==> src/rtl/sram_port_arbiter_if.sv <==
// Requester-side and SRAM-controller-side signals of the two-port SRAM arbiter.
// The arbiter uses the slave modport; requesters and the controller model sit on master.
interface sram_port_arbiter_if #(
    parameter int unsigned ADDR_W = 32
);
    logic              p0_rd_en;
    logic              p0_wr_en;
    logic [ADDR_W-1:0] p0_address;
    logic [31:0]       p0_wdata;
    logic [63:0]       p0_rdata;
    logic              p0_ready;
    logic              p1_rd_en;
    logic [ADDR_W-1:0] p1_address;
    logic [63:0]       p1_rdata;
    logic              p1_ready;
    logic              sram_rd_en;
    logic              sram_wr_en;
    logic [ADDR_W-1:0] sram_address;
    logic [31:0]       sram_wdata;
    logic [63:0]       sram_rdata;
    logic              sram_ready;
    logic              grant;
    logic              timeout_err;

    modport slave (
        input  p0_rd_en, p0_wr_en, p0_address, p0_wdata,
        input  p1_rd_en, p1_address,
        input  sram_rdata, sram_ready,
        output p0_rdata, p0_ready, p1_rdata, p1_ready,
        output sram_rd_en, sram_wr_en, sram_address, sram_wdata,
        output grant, timeout_err
    );

    modport master (
        output p0_rd_en, p0_wr_en, p0_address, p0_wdata,
        output p1_rd_en, p1_address,
        output sram_rdata, sram_ready,
        input  p0_rdata, p0_ready, p1_rdata, p1_ready,
        input  sram_rd_en, sram_wr_en, sram_address, sram_wdata,
        input  grant, timeout_err
    );
endinterface

==> src/rtl/sram_port_arbiter.sv <==
// Round-robin arbiter between the data-cache port (0) and the fetch port (1) in front
// of a single SRAM controller, with a per-transaction watchdog.
module sram_port_arbiter #(
    parameter int unsigned ADDR_W  = 32,
    parameter int unsigned TIMEOUT = 15
) (
    input  logic               clk,
    input  logic               rst,
    sram_port_arbiter_if.slave bus
);
    localparam int unsigned CNT_W_RAW = $clog2(TIMEOUT + 1);
    localparam int unsigned CNT_W     = (CNT_W_RAW < 4) ? 4 : CNT_W_RAW;
    localparam logic [CNT_W-1:0] CNT_LAST = CNT_W'(TIMEOUT - 1);

    typedef enum logic [1:0] {
        IDLE = 2'd0,
        BUSY = 2'd1,
        DONE = 2'd2
    } state_e;

    state_e            state_q, state_d;
    logic              grant_q, grant_d;
    logic              ptr_q, ptr_d;
    logic              kind_wr_q, kind_wr_d;
    logic [ADDR_W-1:0] addr_q, addr_d;
    logic [31:0]       wdata_q, wdata_d;
    logic [CNT_W-1:0]  cnt_q, cnt_d;
    logic              rd_en_q, rd_en_d;
    logic              wr_en_q, wr_en_d;
    logic              p0_ready_q, p0_ready_d;
    logic              p1_ready_q, p1_ready_d;
    logic              tmo_q, tmo_d;
    logic [63:0]       p0_rdata_q, p0_rdata_d;
    logic [63:0]       p1_rdata_q, p1_rdata_d;

    logic req0, req1, win, wr_sel;

    assign req0 = bus.p0_rd_en | bus.p0_wr_en;
    assign req1 = bus.p1_rd_en;

    always_ff @(posedge clk or posedge rst) begin
        if (rst) begin
            state_q    <= IDLE;
            grant_q    <= 1'b0;
            ptr_q      <= 1'b0;
            kind_wr_q  <= 1'b0;
            addr_q     <= '0;
            wdata_q    <= '0;
            cnt_q      <= '0;
            rd_en_q    <= 1'b0;
            wr_en_q    <= 1'b0;
            p0_ready_q <= 1'b0;
            p1_ready_q <= 1'b0;
            tmo_q      <= 1'b0;
            p0_rdata_q <= '0;
            p1_rdata_q <= '0;
        end else begin
            state_q    <= state_d;
            grant_q    <= grant_d;
            ptr_q      <= ptr_d;
            kind_wr_q  <= kind_wr_d;
            addr_q     <= addr_d;
            wdata_q    <= wdata_d;
            cnt_q      <= cnt_d;
            rd_en_q    <= rd_en_d;
            wr_en_q    <= wr_en_d;
            p0_ready_q <= p0_ready_d;
            p1_ready_q <= p1_ready_d;
            tmo_q      <= tmo_d;
            p0_rdata_q <= p0_rdata_d;
            p1_rdata_q <= p1_rdata_d;
        end
    end

    // Enables and ready/abort pulses are computed one cycle ahead so every output is a flop.
    always_comb begin
        state_d    = state_q;
        grant_d    = grant_q;
        ptr_d      = ptr_q;
        kind_wr_d  = kind_wr_q;
        addr_d     = addr_q;
        wdata_d    = wdata_q;
        cnt_d      = cnt_q;
        rd_en_d    = 1'b0;
        wr_en_d    = 1'b0;
        p0_ready_d = 1'b0;
        p1_ready_d = 1'b0;
        tmo_d      = 1'b0;
        p0_rdata_d = p0_rdata_q;
        p1_rdata_d = p1_rdata_q;
        win        = 1'b0;
        wr_sel     = 1'b0;

        case (state_q)
            IDLE: begin
                if (req0 || req1) begin
                    win       = (req0 && req1) ? ptr_q : req1;
                    wr_sel    = !win && bus.p0_wr_en;
                    grant_d   = win;
                    kind_wr_d = wr_sel;
                    addr_d    = win ? bus.p1_address : bus.p0_address;
                    wdata_d   = win ? wdata_q : bus.p0_wdata;
                    cnt_d     = '0;
                    rd_en_d   = !wr_sel;
                    wr_en_d   = wr_sel;
                    state_d   = BUSY;
                end
            end
            BUSY: begin
                cnt_d   = cnt_q + 1'b1;
                rd_en_d = !kind_wr_q;
                wr_en_d = kind_wr_q;
                // The controller's ready is still high from idle during the first BUSY cycle.
                if ((cnt_q != '0) && bus.sram_ready) begin
                    if (!kind_wr_q) begin
                        if (grant_q) p1_rdata_d = bus.sram_rdata;
                        else         p0_rdata_d = bus.sram_rdata;
                    end
                    rd_en_d    = 1'b0;
                    wr_en_d    = 1'b0;
                    p0_ready_d = !grant_q;
                    p1_ready_d = grant_q;
                    state_d    = DONE;
                end else if (cnt_q == CNT_LAST) begin
                    rd_en_d    = 1'b0;
                    wr_en_d    = 1'b0;
                    p0_ready_d = !grant_q;
                    p1_ready_d = grant_q;
                    tmo_d      = 1'b1;
                    state_d    = DONE;
                end
            end
            DONE: begin
                ptr_d   = !grant_q;
                state_d = IDLE;
            end
            default: state_d = IDLE;
        endcase
    end

    assign bus.sram_rd_en   = rd_en_q;
    assign bus.sram_wr_en   = wr_en_q;
    assign bus.sram_address = addr_q;
    assign bus.sram_wdata   = wdata_q;
    assign bus.p0_ready     = p0_ready_q;
    assign bus.p1_ready     = p1_ready_q;
    assign bus.p0_rdata     = p0_rdata_q;
    assign bus.p1_rdata     = p1_rdata_q;
    assign bus.grant        = grant_q;
    assign bus.timeout_err  = tmo_q;
endmodule

==> src/flat_wrapper.sv <==
// flat-port wrapper written by rule: the top's interface ports become plain ports
module sram_port_arbiter_flat 
#(
    parameter int unsigned ADDR_W  = 32,
    parameter int unsigned TIMEOUT = 15
)
  (clk, rst, bus_p0_rd_en, bus_p0_wr_en, bus_p0_address, bus_p0_wdata, bus_p1_rd_en, bus_p1_address, bus_sram_rdata, bus_sram_ready, bus_p0_rdata, bus_p0_ready, bus_p1_rdata, bus_p1_ready, bus_sram_rd_en, bus_sram_wr_en, bus_sram_address, bus_sram_wdata, bus_grant, bus_timeout_err);
  sram_port_arbiter_if #(.ADDR_W(ADDR_W)) bus_i ();
  input  logic clk;
  input  logic rst;
  input wire logic [$bits(bus_i.p0_rd_en)-1:0] bus_p0_rd_en;
  input wire logic [$bits(bus_i.p0_wr_en)-1:0] bus_p0_wr_en;
  input wire logic [$bits(bus_i.p0_address)-1:0] bus_p0_address;
  input wire logic [$bits(bus_i.p0_wdata)-1:0] bus_p0_wdata;
  input wire logic [$bits(bus_i.p1_rd_en)-1:0] bus_p1_rd_en;
  input wire logic [$bits(bus_i.p1_address)-1:0] bus_p1_address;
  input wire logic [$bits(bus_i.sram_rdata)-1:0] bus_sram_rdata;
  input wire logic [$bits(bus_i.sram_ready)-1:0] bus_sram_ready;
  output wire logic [$bits(bus_i.p0_rdata)-1:0] bus_p0_rdata;
  output wire logic [$bits(bus_i.p0_ready)-1:0] bus_p0_ready;
  output wire logic [$bits(bus_i.p1_rdata)-1:0] bus_p1_rdata;
  output wire logic [$bits(bus_i.p1_ready)-1:0] bus_p1_ready;
  output wire logic [$bits(bus_i.sram_rd_en)-1:0] bus_sram_rd_en;
  output wire logic [$bits(bus_i.sram_wr_en)-1:0] bus_sram_wr_en;
  output wire logic [$bits(bus_i.sram_address)-1:0] bus_sram_address;
  output wire logic [$bits(bus_i.sram_wdata)-1:0] bus_sram_wdata;
  output wire logic [$bits(bus_i.grant)-1:0] bus_grant;
  output wire logic [$bits(bus_i.timeout_err)-1:0] bus_timeout_err;
  assign bus_i.p0_rd_en = bus_p0_rd_en;
  assign bus_i.p0_wr_en = bus_p0_wr_en;
  assign bus_i.p0_address = bus_p0_address;
  assign bus_i.p0_wdata = bus_p0_wdata;
  assign bus_i.p1_rd_en = bus_p1_rd_en;
  assign bus_i.p1_address = bus_p1_address;
  assign bus_i.sram_rdata = bus_sram_rdata;
  assign bus_i.sram_ready = bus_sram_ready;
  assign bus_p0_rdata = bus_i.p0_rdata;
  assign bus_p0_ready = bus_i.p0_ready;
  assign bus_p1_rdata = bus_i.p1_rdata;
  assign bus_p1_ready = bus_i.p1_ready;
  assign bus_sram_rd_en = bus_i.sram_rd_en;
  assign bus_sram_wr_en = bus_i.sram_wr_en;
  assign bus_sram_address = bus_i.sram_address;
  assign bus_sram_wdata = bus_i.sram_wdata;
  assign bus_grant = bus_i.grant;
  assign bus_timeout_err = bus_i.timeout_err;
  sram_port_arbiter #(.ADDR_W(ADDR_W), .TIMEOUT(TIMEOUT)) u_core (.clk(clk), .rst(rst), .bus(bus_i));
endmodule
==> config.mk <==
export PLATFORM = ihp-sg13g2
export DESIGN_NAME = sram_port_arbiter_flat
export DESIGN_NICKNAME = d
export VERILOG_FILES = /design/src/rtl/sram_port_arbiter_if.sv /design/src/rtl/sram_port_arbiter.sv /design/src/flat_wrapper.sv
export SDC_FILE = /design/constraint.sdc
export NUM_CORES = 1
export LEC_CHECK = 0
export BUFFER_PORTS_ARGS = -buffer_cell sg13g2_buf_4
export CAP_MARGIN = 20
export CORE_ASPECT_RATIO = 0.5
export CORE_MARGIN = 24
export CORE_UTILIZATION = 40
export CTS_BUF_LIST = sg13g2_buf_8
export DETAILED_ROUTE_END_ITERATION = 6
export GPL_TIMING_DRIVEN = 0
export HOLD_SLACK_MARGIN = 0.03
export PLACE_DENSITY = 0.77
export SYNTH_ARGS = -nofsm -noshare
export SYNTH_HDL_FRONTEND = slang
export SYNTH_SLANG_ARGS = --single-unit
==> constraint.sdc <==
create_clock -name clk -period 9.9 [get_ports clk]
set_clock_uncertainty 0.05 [all_clocks]
set_input_delay 0.99 -clock clk [delete_from_list [all_inputs] [get_ports clk]]
set_output_delay 0.99 -clock clk [all_outputs]
set_load 0.05 [all_outputs]
==> ihp-sg13g2_excerpts/config.mk <==
# Some lines of ihp-sg13g2/config.mk
# The design's config.mk overrides what is set with ?=.
export DONT_USE_CELLS += \
sg13g2_lgcp_1 \
sg13g2_sighold \
sg13g2_slgcp_1 \
sg13g2_dfrbp_2
export IO_PLACER_V ?= Metal2
export IO_PLACER_H ?= Metal3
export CORE_MARGIN ?= 17.5
export PLACE_DENSITY ?= 0.65
export MIN_ROUTING_LAYER    ?= Metal2
export MAX_ROUTING_LAYER    ?= Metal5
==> ihp-sg13g2_excerpts/tech.lef <==
# Some lines of ihp-sg13g2/lef/sg13g2_tech.lef
LAYER Metal2
  TYPE ROUTING ;
  DIRECTION VERTICAL ;
  PITCH 0.48 ;
  WIDTH 0.20 ;
END Metal2
LAYER Metal3
  TYPE ROUTING ;
  DIRECTION HORIZONTAL ;
  PITCH 0.42 ;
  WIDTH 0.20 ;
END Metal3
LAYER Metal4
  TYPE ROUTING ;
  DIRECTION VERTICAL ;
  PITCH 0.48 ;
  WIDTH 0.20 ;
END Metal4
LAYER Metal5
  TYPE ROUTING ;
  DIRECTION HORIZONTAL ;
  PITCH 0.42 ;
  WIDTH 0.20 ;
END Metal5
# Some lines of ihp-sg13g2/lef/sg13g2_stdcell.lef
SITE CoreSite
  CLASS CORE ;
  SIZE 0.48 BY 3.78 ;
END CoreSite
==> ihp-sg13g2_excerpts/setRC.tcl <==
# Some lines of ihp-sg13g2/setRC.tcl
# kohm/um and pF/um, for estimates until the routed wires are extracted.
set_layer_rc -layer Metal2 -resistance 2.53519E-03 -capacitance 1.69121E-04
set_layer_rc -layer Metal3 -resistance 1.54329E-03 -capacitance 1.82832E-04
set_layer_rc -layer Metal4 -resistance 6.31424E-04 -capacitance 1.66454E-04
set_layer_rc -layer Metal5 -resistance 6.84051E-04 -capacitance 8.57431E-05
set_wire_rc -signal -resistance 2.07259E-03 -capacitance 1.73072E-04
set_wire_rc -clock -resistance 2.48603E-03 -capacitance 1.44812E-04
==> ihp-sg13g2_excerpts/cells.lib <==
/* Parts of the Liberty data used for synthesis and timing (excerpt, values as in the source).
   Cells: for some kinds of gate, the type with the most total area after synthesis of run 1. It
   also covers part of the worst setup path after layout of run 1. Some of that path's arcs have
   their delay table, with only the index points near the path's slews and loads. Of an arc's
   conditions, only those that set its delay on the path are kept. Everything else is left out. */
/* ihp-sg13g2/lib/sg13g2_stdcell_typ_1p20V_25C.lib */
library (sg13g2_stdcell_typ_1p20V_25C) {
  delay_model : table_lookup;
  capacitive_load_unit (1,pf);
  leakage_power_unit : "1pW";
  time_unit : "1ns";
  voltage_unit : "1V";
  input_threshold_pct_fall : 50;
  input_threshold_pct_rise : 50;
  nom_temperature : 25;
  nom_voltage : 1.2;
  output_threshold_pct_fall : 50;
  output_threshold_pct_rise : 50;
  slew_lower_threshold_pct_fall : 20;
  slew_lower_threshold_pct_rise : 20;
  slew_upper_threshold_pct_fall : 80;
  slew_upper_threshold_pct_rise : 80;
  operating_conditions (sg13g2_stdcell_typ_1p20V_25C) {
    process : 1;
    temperature : 25;
    voltage : 1.2;
  }
  lu_table_template (TIMING_DELAY_7x7ds1) {
    variable_1 : input_net_transition;
    variable_2 : total_output_net_capacitance;
  }
  cell (sg13g2_a22oi_1) {
    area : 10.8486;
    cell_leakage_power : 138.865;
    pin (Y) {
      direction : "output";
      function : "!((A1*A2)+(B1*B2))";
    }
    pin (A1) {
      direction : "input";
      capacitance : 0.00310361;
    }
    pin (A2) {
      direction : "input";
      capacitance : 0.00309569;
    }
    pin (B1) {
      direction : "input";
      capacitance : 0.00303787;
    }
    pin (B2) {
      direction : "input";
      capacitance : 0.00301539;
    }
  }
  cell (sg13g2_buf_8) {
    area : 23.5872;
    pin (X) {
      direction : "output";
      function : "A";
      timing () {
        related_pin : "A";
        timing_sense : positive_unate;
        timing_type : combinational;
        cell_rise (TIMING_DELAY_7x7ds1) {
          index_1 ("0.0186, 0.0966, 0.174");
          index_2 ("0.001, 0.1872");
          values ( \
            "0.0558704, 0.128711", \
            "0.0936785, 0.167695", \
            "0.118276, 0.194256" \
          );
        }
      }
    }
    pin (A) {
      direction : "input";
      capacitance : 0.00856578;
    }
  }
  cell (sg13g2_dfrbpq_1) {
    area : 48.9888;
    cell_leakage_power : 510.516;
    pin (Q) {
      direction : "output";
      function : "IQ";
    }
    pin (CLK) {
      direction : "input";
      capacitance : 0.00276968;
    }
    pin (D) {
      direction : "input";
      capacitance : 0.00141962;
    }
    pin (RESET_B) {
      direction : "input";
      capacitance : 0.00508666;
    }
    ff (IQ,IQN) {
      clear : "RESET_B'";
      clocked_on : "CLK";
      next_state : "D";
    }
  }
  cell (sg13g2_inv_1) {
    area : 5.4432;
    pin (Y) {
      direction : "output";
      function : "!(A)";
      timing () {
        related_pin : "A";
        timing_sense : negative_unate;
        timing_type : combinational;
        cell_fall (TIMING_DELAY_7x7ds1) {
          index_1 ("0.0186, 0.0966");
          index_2 ("0.001, 0.0234, 0.039");
          values ( \
            "0.0198838, 0.0721482, 0.106608", \
            "0.0396842, 0.11785, 0.155482" \
          );
        }
      }
    }
    pin (A) {
      direction : "input";
      capacitance : 0.00286745;
    }
  }
  cell (sg13g2_mux2_1) {
    area : 18.144;
    cell_leakage_power : 246.339;
    pin (X) {
      direction : "output";
      function : "(!S*A0)+(S*A1)";
      timing () {
        related_pin : "S";
        timing_sense : negative_unate;
        timing_type : combinational;
        when : "(A0 * !A1)";
        cell_fall (TIMING_DELAY_7x7ds1) {
          index_1 ("0.174, 0.3294");
          index_2 ("0.001, 0.0234");
          values ( \
            "0.193266, 0.259153", \
            "0.223782, 0.289763" \
          );
        }
      }
    }
    pin (A0) {
      direction : "input";
      capacitance : 0.00278055;
    }
    pin (A1) {
      direction : "input";
      capacitance : 0.00288461;
    }
    pin (S) {
      direction : "input";
      capacitance : 0.00505031;
    }
  }
  cell (sg13g2_nor2b_2) {
    area : 12.7008;
    pin (Y) {
      direction : "output";
      function : "!(A+!B_N)";
      timing () {
        related_pin : "B_N";
        timing_sense : positive_unate;
        timing_type : combinational;
        cell_rise (TIMING_DELAY_7x7ds1) {
          index_1 ("0.0966, 0.174, 0.3294");
          index_2 ("0.001, 0.0468");
          values ( \
            "0.116584, 0.252127", \
            "0.14183, 0.278166", \
            "0.178896, 0.316831" \
          );
        }
      }
    }
    pin (A) {
      direction : "input";
      capacitance : 0.00567165;
    }
    pin (B_N) {
      direction : "input";
      capacitance : 0.00268047;
    }
  }
  cell (sg13g2_nor4_2) {
    area : 21.7728;
    pin (Y) {
      direction : "output";
      function : "!(A+B+C+D)";
      timing () {
        related_pin : "B";
        timing_sense : negative_unate;
        timing_type : combinational;
        cell_rise (TIMING_DELAY_7x7ds1) {
          index_1 ("0.0186, 0.0966, 0.174");
          index_2 ("0.001, 0.0468, 0.078");
          values ( \
            "0.106402, 0.381209, 0.565723", \
            "0.131772, 0.407908, 0.592791", \
            "0.148284, 0.429142, 0.614416" \
          );
        }
      }
    }
    pin (A) {
      direction : "input";
      capacitance : 0.00575888;
    }
    pin (B) {
      direction : "input";
      capacitance : 0.00571716;
    }
    pin (C) {
      direction : "input";
      capacitance : 0.00567206;
    }
    pin (D) {
      direction : "input";
      capacitance : 0.00553397;
    }
  }
  cell (sg13g2_o21ai_1) {
    area : 9.072;
    cell_leakage_power : 126.64;
    pin (Y) {
      direction : "output";
      function : "!((A1+A2)*B1)";
    }
    pin (A1) {
      direction : "input";
      capacitance : 0.00337155;
    }
    pin (A2) {
      direction : "input";
      capacitance : 0.0033406;
    }
    pin (B1) {
      direction : "input";
      capacitance : 0.00320963;
    }
  }
}
Word level (Yosys, flattened, before mapping)
Cells that the tools add are included.
{"block": "totals", "ff_bits": 206, "output_inout_bits": 198, "word_cells": 66}
{"block": "op_classes", "n_addsub": 1, "n_eq_ne": 5, "muxes": 25, "bitwise": 4, "reduce_logical": 17}
{"operator": "$mux W32", "count": 1}
{"operator": "$mux W1", "count": 16}
{"operator": "$pmux W4 S2", "count": 1}
{"operator": "$reduce_and A4 Y1", "count": 2}
{"operator": "$mux W2", "count": 3}
{"operator": "$reduce_and A2 Y1", "count": 3}
{"operator": "$add A4 B1 Y4 const B", "count": 1}
{"operator": "$eq A4 B4 Y1 const B", "count": 1}
{"operator": "$logic_not A1 Y1", "count": 4}
{"operator": "$mux W4", "count": 1}
{"operator": "$pmux W1 S2", "count": 2}
{"operator": "$pmux W2 S2", "count": 1}
{"operator": "$reduce_bool A4 Y1", "count": 1}
{"operator": "$logic_and A1 B1 Y1", "count": 3}
{"operator": "$ne A3 B1 Y1 const B", "count": 1}
{"operator": "$not A1 Y1", "count": 3}
{"operator": "$reduce_and A3 Y1", "count": 1}
{"operator": "$eq A2 B1 Y1 const B", "count": 1}
{"operator": "$eq A2 B2 Y1 const B", "count": 1}
{"operator": "$logic_not A2 Y1", "count": 1}
{"operator": "$ne A2 B1 Y1 const B", "count": 1}
{"operator": "$reduce_bool A2 Y1", "count": 1}
{"operator": "$logic_or A1 B1 Y1", "count": 1}
{"operator": "$or A1 B1 Y1", "count": 1}

Depth between registers and ports, before layout
Gate-level depths: netlist of run 1.
{"block": "depth", "word_depth": 8, "ltp_mapped": 7, "depth_no_buf": 4}

Worst setup path before layout of run 1
No wires, ideal clock.
{"block": "synth_path", "path_kind": "input-to-reg", "startpoint": "input bus_sram_ready", "endpoint": "register u_core.p0_rdata_q[0], in the netlist u_core.bus.p0_rdata[0]", "arrival_ns": 1.688, "required_ns": 9.727, "setup_slack_ns": 8.039, "path_stages": 6, "n_path_buf": 2, "path_cell_list": "inv_1 > nor4_2 > nor2b_2 > buf_8 > buf_16 > mux2_1"}
{"block": "synth_between", "elab_chain_len": 2}
{"element": "from (decl)", "line": "flat_wrapper.sv:18", "source": "input wire logic [$bits(bus_i.sram_ready)-1:0] bus_sram_ready;"}
{"element": "$logic_and A1 B1 Y1", "line": "sram_port_arbiter.sv:114", "source": "if ((cnt_q != '0) && bus.sram_ready) begin"}
{"element": "$reduce_and A4 Y1 (no source line)"}
{"element": "to (signal assigned)", "line": "sram_port_arbiter.sv:70", "source": "p0_rdata_q <= p0_rdata_d;"}
{"element": "to (decl)", "line": "sram_port_arbiter.sv:33", "source": "logic [63:0] p0_rdata_q, p0_rdata_d;"}
No other way between the ends.
A chain may end at the register's enable or synchronous reset.

Worst setup path after layout of run 1
{"block": "layout_path", "startpoint": "input bus_sram_ready", "endpoint": "register u_core.p0_rdata_q[55], in the netlist u_core.bus.p0_rdata[55]"}
Same word-level chain as after synthesis.

The excerpt's cells in the synthesized netlist of run 1
{"cell_type": "dfrbpq_1", "count": 206, "area_um2": 10091.7}
{"cell_type": "mux2_1", "count": 161, "area_um2": 2921.2}
{"cell_type": "o21ai_1", "count": 40, "area_um2": 362.9}
{"cell_type": "a22oi_1", "count": 32, "area_um2": 347.2}
{"cell_type": "inv_1", "count": 35, "area_um2": 190.5}
{"cell_type": "buf_8", "count": 8, "area_um2": 188.7}
{"cell_type": "nor4_2", "count": 1, "area_um2": 21.8}
{"cell_type": "nor2b_2", "count": 1, "area_um2": 12.7}
{"cell_type": "other types (19)", "count": 67, "area_um2": 831.0}
{"cell_type": "total", "count": 551, "area_um2": 14967.6}

Worst setup path after layout of run 1, arc by arc
Loads are pin plus wire capacitance. Wire resistance can move a delay away from a plain table lookup.
{"block": "layout_launch", "path_kind": "input-to-reg", "port_arrival_ns": 0.9900}
{"cell_type": "buf_4", "pins": "A to X", "edge_in_out": "rise to rise", "wire_delay_in_ns": 0.0003, "input_transition_ns": 0.0005, "load_pF": 0.0100, "arc_delay_ns": 0.0685, "out_arrival_ns": 1.0588}
{"cell_type": "inv_1", "pins": "A to Y", "edge_in_out": "rise to fall", "wire_delay_in_ns": 0.0002, "input_transition_ns": 0.0266, "load_pF": 0.0170, "arc_delay_ns": 0.0609, "out_arrival_ns": 1.1199}
{"cell_type": "nor4_2", "pins": "B to Y", "edge_in_out": "fall to rise", "wire_delay_in_ns": 0.0001, "input_transition_ns": 0.0581, "load_pF": 0.0109, "arc_delay_ns": 0.1789, "out_arrival_ns": 1.2989}
{"cell_type": "nor2b_2", "pins": "B_N to Y", "edge_in_out": "rise to rise", "wire_delay_in_ns": 0.0002, "input_transition_ns": 0.1517, "load_pF": 0.0106, "arc_delay_ns": 0.1630, "out_arrival_ns": 1.4621}
{"cell_type": "buf_8", "pins": "A to X", "edge_in_out": "rise to rise", "wire_delay_in_ns": 0.0001, "input_transition_ns": 0.0742, "load_pF": 0.0416, "arc_delay_ns": 0.0983, "out_arrival_ns": 1.5606}
{"cell_type": "buf_1", "pins": "A to X", "edge_in_out": "rise to rise", "wire_delay_in_ns": 0.0004, "input_transition_ns": 0.0350, "load_pF": 0.1543, "arc_delay_ns": 0.4829, "out_arrival_ns": 2.0439}
{"cell_type": "buf_16", "pins": "A to X", "edge_in_out": "rise to rise", "wire_delay_in_ns": 0.0072, "input_transition_ns": 0.6275, "load_pF": 0.0209, "arc_delay_ns": 0.2051, "out_arrival_ns": 2.2562}
{"cell_type": "buf_1", "pins": "A to X", "edge_in_out": "rise to rise", "wire_delay_in_ns": 0.0001, "input_transition_ns": 0.0458, "load_pF": 0.0680, "arc_delay_ns": 0.2502, "out_arrival_ns": 2.5065}
{"cell_type": "mux2_1", "pins": "S to X", "edge_in_out": "rise to fall", "wire_delay_in_ns": 0.0019, "input_transition_ns": 0.2806, "load_pF": 0.0041, "arc_delay_ns": 0.2232, "out_arrival_ns": 2.7317}
{"block": "layout_path_end", "arrival_ns": 2.7317, "required_ns": 9.9890, "setup_slack_ns": 7.2573}

==> flow_summary.json, run 1 <==
{
  "grt_pass1_wl_microns": 57500,
  "num_vias": 6021,
  "p_int_w": 0.00266,
  "use_metal3_pct": 10.3,
  "first_pass_iters": 4,
  "synthCells": 551,
  "layoutNonFillerInstCount": 1013,
  "grt_pass1_vias": 6366,
  "status": "completed",
  "start_util_pct": 41.4,
  "core_sq_um": 36100,
  "rsz0062_at_grt": "false",
  "post_cts_resized": 0,
  "synth_top_area_cell": "dfrbpq_1",
  "worstSetupPathType": "input pin to flip-flop",
  "crit_path_frequent_cell": "buf_1",
  "path_clk_slew_ns": 0.03,
  "swShare_pct": 34.1,
  "insertion_delay_ns": 0.26,
  "comb_power_share_pct": 43.1,
  "cpPeakStageDelay_ns": 0.48,
  "grt_max_degree": 9,
  "cp_cell_sequence": "buf_4 > inv_1 > nor4_2 > nor2b_2 > buf_8 > buf_1 > buf_16 > buf_1 > mux2_1",
  "synth.net_count": 717,
  "fin_hold_ws_ns": 0.270,
  "post_drt_via_cell_ratio": 5.94,
  "slowest_stage": "buf_1",
  "die_x_microns": 322,
  "finalSetupViolCount": 0,
  "rows": 35,
  "htree_num_levels": 2,
  "fin_nets": 1178,
  "slew_viol_final": 0,
  "multiInputGateArea_sq_um": 4050,
  "top_usage_layer": "Metal2",
  "dpl.hpwl_microns": 34700,
  "io_pins": 364,
  "tightest_slew_ns": 0.628,
  "critPathLaunchType": "input pin",
  "ant_nets": 0,
  "numCtsBuffers": 31,
  "hold_viol": 0,
  "nFillCells": 1749,
  "cp_top_family": "buffers and inverters",
  "seq_area_frac_synth_pct": 67.4,
  "yosysWarnings": 1,
  "dieHeight_microns": 185,
  "min_path_type": "flip-flop to flip-flop",
  "p_switching_w": 0.00138,
  "synth_cell_type_count": 27,
  "cts_tree": "done",
  "clk_path_buf_depth": 3,
  "seqPwrFrac_pct": 45.7,
  "worstSetupEndpointType": "flip-flop",
  "antenna_found_initial": 0,
  "antennaDiodeCount": 0,
  "place.gp.congestion": 0.548,
  "seq_area_sq_um": 10100,
  "synth_top_area_share_pct": 67.4,
  "die-area_sq_um": 59400,
  "overflow": 0,
  "post-route-period-util_pct": 26.7,
  "syn_area_per_cell_sq_um": 27.2,
  "syn_area_sq_um": 15000,
  "finalCriticalPeriod_ns": 2.64,
  "max_cap_viol_count": 0,
  "dp_cells": 979,
  "fmax_ghz": 0.378,
  "tap-cell-count": 0,
  "drv_fanout": 0,
  "hold_buffers": 0,
  "required_ns": 9.99,
  "numPortBuffers": 363,
  "wl_microns": 41300,
  "synth_seq_cells": 206,
  "routedWlPerCell_microns": 40.7,
  "clockPowerShare_pct": 11.2,
  "crit_fanout": 8,
  "drc": 0,
  "relSlewSlack_pct": 75.0,
  "cts_sinks": 206,
  "ir_worst_vdd_mv": 2.07,
  "grt_usage_pct": 8.78,
  "use_metal2_pct": 26.7,
  "worst-path-buf-inv": 6,
  "cp.arrival_ns": 2.73,
  "synth.top_cells.by_area": "dfrbpq_1, mux2_1, o21ai_1",
  "syn_to_final_growth_pct": 43.6,
  "cts_setup_buffers": 0,
  "tns_ns": 0,
  "drive_gt1_share_pct": 42.2,
  "leakagePower_nw": 1130,
  "power.density_nw_per_um2": 188,
  "drt_iter0_drc": 428,
  "grt.metal4_usage_pct": 0,
  "clockRootBuffer": "buf_8"
}
==> cell usage in the layout, fill, tap and decap left out <==
| cell type | count |
|---|---|
| nor3_1 | 1 |
| nand3b_1 | 2 |
| nor2b_2 | 1 |
| nor2_1 | 6 |
| a21oi_1 | 1 |
| a22oi_1 | 32 |
| buf_16 | 6 |
| nand2b_1 | 1 |
| or2_1 | 2 |
| inv_2 | 1 |
| buf_1 | 71 |
| and2_1 | 3 |
| nand2b_2 | 1 |
| buf_8 | 41 |
| nand3_1 | 4 |
| a21o_1 | 2 |
| nor4_2 | 1 |
| nand4_1 | 1 |
| nor2b_1 | 2 |
| a221oi_1 | 1 |
| nand2_1 | 12 |
| buf_4 | 366 |
| buf_2 | 10 |
| dfrbpq_1 | 206 |
| inv_1 | 35 |
| o21ai_1 | 40 |
| nor4_1 | 3 |
| mux2_1 | 161 |
==> power groups by stage <==
stage               logic (W)  registers [W]  clock network [W]
CTS                   0.00176        0.00185           0.000458
global route          0.00181        0.00188           0.000490
global placement      0.00170        0.00187                  0
floorplan            0.000421        0.00247                  0
detailed placement    0.00175        0.00186                  0
finish                0.00174        0.00185           0.000453
==> worst paths after layout <==
| check | start | end | slack (ns) | cells past startpoint |
|---|---|---|---|---|
| min | u_core.bus.sram_wdata[25] | u_core.bus.sram_wdata[25] | 0.27 | 1 |
| min reg2reg | u_core.bus.sram_wdata[25] | u_core.bus.sram_wdata[25] | 0.27 | 1 |
| min in group asynchronous | rst | u_core.ptr_q | 1.26 | 4 |
| max in group asynchronous | rst | u_core.bus.p1_rdata[17] | 7.59 | 8 |
| max reg2reg | u_core.cnt_q[0] | u_core.bus.p0_rdata[55] | 7.62 | 10 |
| max | bus_sram_ready | u_core.bus.p0_rdata[55] | 7.26 | 9 |
==> stage by stage <==
step	power, W	setup slack, ns	cell area [sq um]	utilization, %
floorplan	0.00289	5.16	15000	-
global placement	0.00357	3.90	20200	56.0
detailed placement	0.00361	6.96	20700	57.3
CTS	0.00406	7.24	21500	59.5
global route	0.00418	7.14	21500	59.5
finish	0.00404	7.26	21500	59.5
==> layer usage <==
| metal | vias up | part of all wire (%) | wire, microns |
|---|---|---|---|
| Metal1 | 3033 | - | - |
| Metal2 | 2907 | 67 | 27500 |
| Metal3 | 81 | 32 | 13100 |
| Metal4 | 0 | 1.7 | 695 |
| Metal5 | - | 0 | 0 |
==> Yosys cell counts, drive strengths merged <==
cell type,count
dfrbpq,206
mux2,161
o21ai,40
inv,35
buf,33
a22oi,32
nand2,12
nor2,6
nand3,4
nor4,4
and2,3
nor2b,3
a21o,2
nand2b,2
nand3b,2
or2,2
a21oi,1
a221oi,1
nand4,1
nor3,1
==> cell families (layout without fill, tap and decap cells) <==
group,after synthesis,after routing,share of synthesized area [%]
flip-flops,206,206,67.4
AND/OR/NAND/NOR,40,40,2.45
multiplexers,161,161,19.5
AO/OA/AOI/OAI,76,76,5.07
buffers and inverters,68,530,5.54
==> sequential cells by signal, summed over array words and instances (netlist names) <==
| name | cells |
|---|---|
| u_core.ptr_q | 1 |
| u_core.bus.p0_ready | 1 |
| u_core.state_q | 2 |
| u_core.bus.timeout_err | 1 |
| u_core.bus.p1_ready | 1 |
| u_core.bus.grant | 1 |
| u_core.kind_wr_q | 1 |
| u_core.bus.sram_wr_en | 1 |
| u_core.bus.p0_rdata | 64 |
| u_core.bus.sram_address | 32 |
| u_core.bus.sram_rd_en | 1 |
| u_core.bus.p1_rdata | 64 |
| u_core.cnt_q | 4 |
| u_core.bus.sram_wdata | 32 |
==> cell type report <==
cell class              instances  share of cell area (%)
plain buffers                  33                    2.97
clock buffers                  33                    3.62
clock inverters                 1                  0.0338
inverters                      35                   0.886
multi-input cells             277                    18.8
flip-flops and latches        206                    46.9
repair buffers                428                    26.7
Note: power is estimated with default switching activity, not from simulation.
==> inputs of run 2 (changes only) <==
- clock period: 9.9 -> 2.5 ns (I/O delays scaled with it)
==> flow_summary.json, run 2 (synthesis gave the netlist of run 1 again) <==
{
  "start_util_pct": 41.4,
  "numCtsBuffers": 31,
  "cp_cell_sequence": "buf_4 > buf_1 > nor4_1 > nor4_2 > nor2b_2 > buf_8 > buf_1 > buf_16 > buf_1 > mux2_1",
  "finalSetupViolCount": 0,
  "fmax_ghz": 0.449,
  "ant_nets": 0,
  "use_metal3_pct": 10.2,
  "critPathLaunchType": "flip-flop",
  "overflow": 0,
  "use_metal2_pct": 26.9,
  "io_pins": 364,
  "grt_pass1_vias": 6533,
  "cp.arrival_ns": 2.32,
  "core_sq_um": 36100,
  "fin_nets": 1179,
  "rows": 35,
  "place.gp.congestion": 0.545,
  "antenna_found_initial": 0,
  "fin_hold_ws_ns": 0.105,
  "required_ns": 2.60,
  "dieHeight_microns": 185,
  "grt_pass1_wl_microns": 58000,
  "num_vias": 5999,
  "tap-cell-count": 0,
  "finalCriticalPeriod_ns": 2.23,
  "max_cap_viol_count": 0,
  "final_cell_mix": "buf_4, dfrbpq_1, mux2_1",
  "drv_fanout": 0,
  "worst-path-buf-inv": 6,
  "rsz0062_at_grt": "false",
  "min_path_type": "input pin to flip-flop",
  "cp_top_family": "buffers and inverters",
  "die_x_microns": 322,
  "numPortBuffers": 363,
  "syn_to_final_growth_pct": 43.7,
  "tns_ns": 0,
  "dpl.hpwl_microns": 34500,
  "cts_sinks": 206,
  "clockRootBuffer": "buf_8",
  "top_usage_layer": "Metal2",
  "leakagePower_nw": 1120,
  "crit_fanout": 8,
  "hold_viol": 0,
  "wl_microns": 41200,
  "slowest_stage": "buf_1",
  "routedWlPerCell_microns": 40.6,
  "first_pass_iters": 4,
  "final_common_cell": "buf_4",
  "grt.metal4_usage_pct": 0.131,
  "die-area_sq_um": 59400,
  "drive_gt1_share_pct": 42.2,
  "hold_buffers": 0,
  "ir_worst_vdd_mv": 22.1,
  "layoutNonFillerInstCount": 1014,
  "tightest_slew_ns": 0.594,
  "fin_area_sq_um": 21500,
  "status": "completed",
  "slew_viol_final": 0,
  "cts_setup_buffers": 0,
  "crit_path_frequent_cell": "buf_1",
  "path_clk_slew_ns": 0.04,
  "antennaDiodeCount": 0,
  "worstSetupEndpointType": "flip-flop",
  "drc": 0,
  "clk_path_buf_depth": 3,
  "dpl_cell_area_sq_um": 20700,
  "dp_cells": 980,
  "post-route-period-util_pct": 89.0,
  "worstSetupPathType": "flip-flop to flip-flop",
  "grt_usage_pct": 8.81,
  "insertion_delay_ns": 0.26,
  "grt_max_degree": 9,
  "power.density_nw_per_um2": 743,
  "post_drt_via_cell_ratio": 5.92,
  "drt_iter0_drc": 304,
  "nFillCells": 1769,
  "htree_num_levels": 2,
  "utilization_pct": 59.5,
  "cpPeakStageDelay_ns": 0.46,
  "cts_tree": "done",
  "relSlewSlack_pct": 76.3,
  "post_cts_resized": 0
}
[run 2: cell count changes in the layout (fill, tap and decap cells not counted), sizes merged]
cell	change
buf	+1
[run 2: metrics by stage]
stage | worst slack [ns] | power (W)
floorplan | 0.221 | 0.0114
global placement | -0.472 | 0.0141
detailed placement | 0.245 | 0.0143
CTS | 0.231 | 0.0161
global route | 0.0888 | 0.0165
finish | 0.274 | 0.0160
[run 2: final timing paths]
kind / from / endpoint / slack [ns] / cells past startpoint
max: u_core.cnt_q[0] / u_core.bus.p0_rdata[61] / 0.27 / 10
min: bus_p1_address[13] / u_core.bus.sram_address[13] / 0.10 / 3
max reg2reg: u_core.cnt_q[0] / u_core.bus.p0_rdata[61] / 0.27 / 10
min reg2reg: u_core.ptr_q / u_core.ptr_q / 0.26 / 2
max in group asynchronous: rst / u_core.bus.p1_rdata[23] / 1.19 / 6
min in group asynchronous: rst / u_core.bus.p1_rdata[43] / 0.53 / 4
[run 2: worst min-delay path, stage by stage]
cell and delay (ns):
buf_4 0.06, inv_1 0.03, o21ai_1 0.05
[run 2: power breakdown]
part	internal [W]	switching, W
Sequential	0.00671	0.000592
Clock	0.000974	0.000804
Combinational	0.00286	0.00404
Total	0.0105	0.00544
[run 2: area by class of cell]
cell class / count / area [sq um] / area share, %
buffer: 33 / 639 / 2.97
clock buffer: 33 / 778 / 3.62
inverter: 35 / 192 / 0.894
timing repair buffer: 429 / 5750 / 26.7
clock inverter: 1 / 7.26 / 0.0337
sequential: 206 / 10100 / 46.9
multi-input combinational: 277 / 4050 / 18.8
[run 2: routing by layer]
metal	wire, microns	vias up	share of wire (%)
Metal4	383	0	0.93
Metal1	-	3045	-
Metal2	28100	2899	68
Metal3	12700	55	31
Metal5	0	-	0
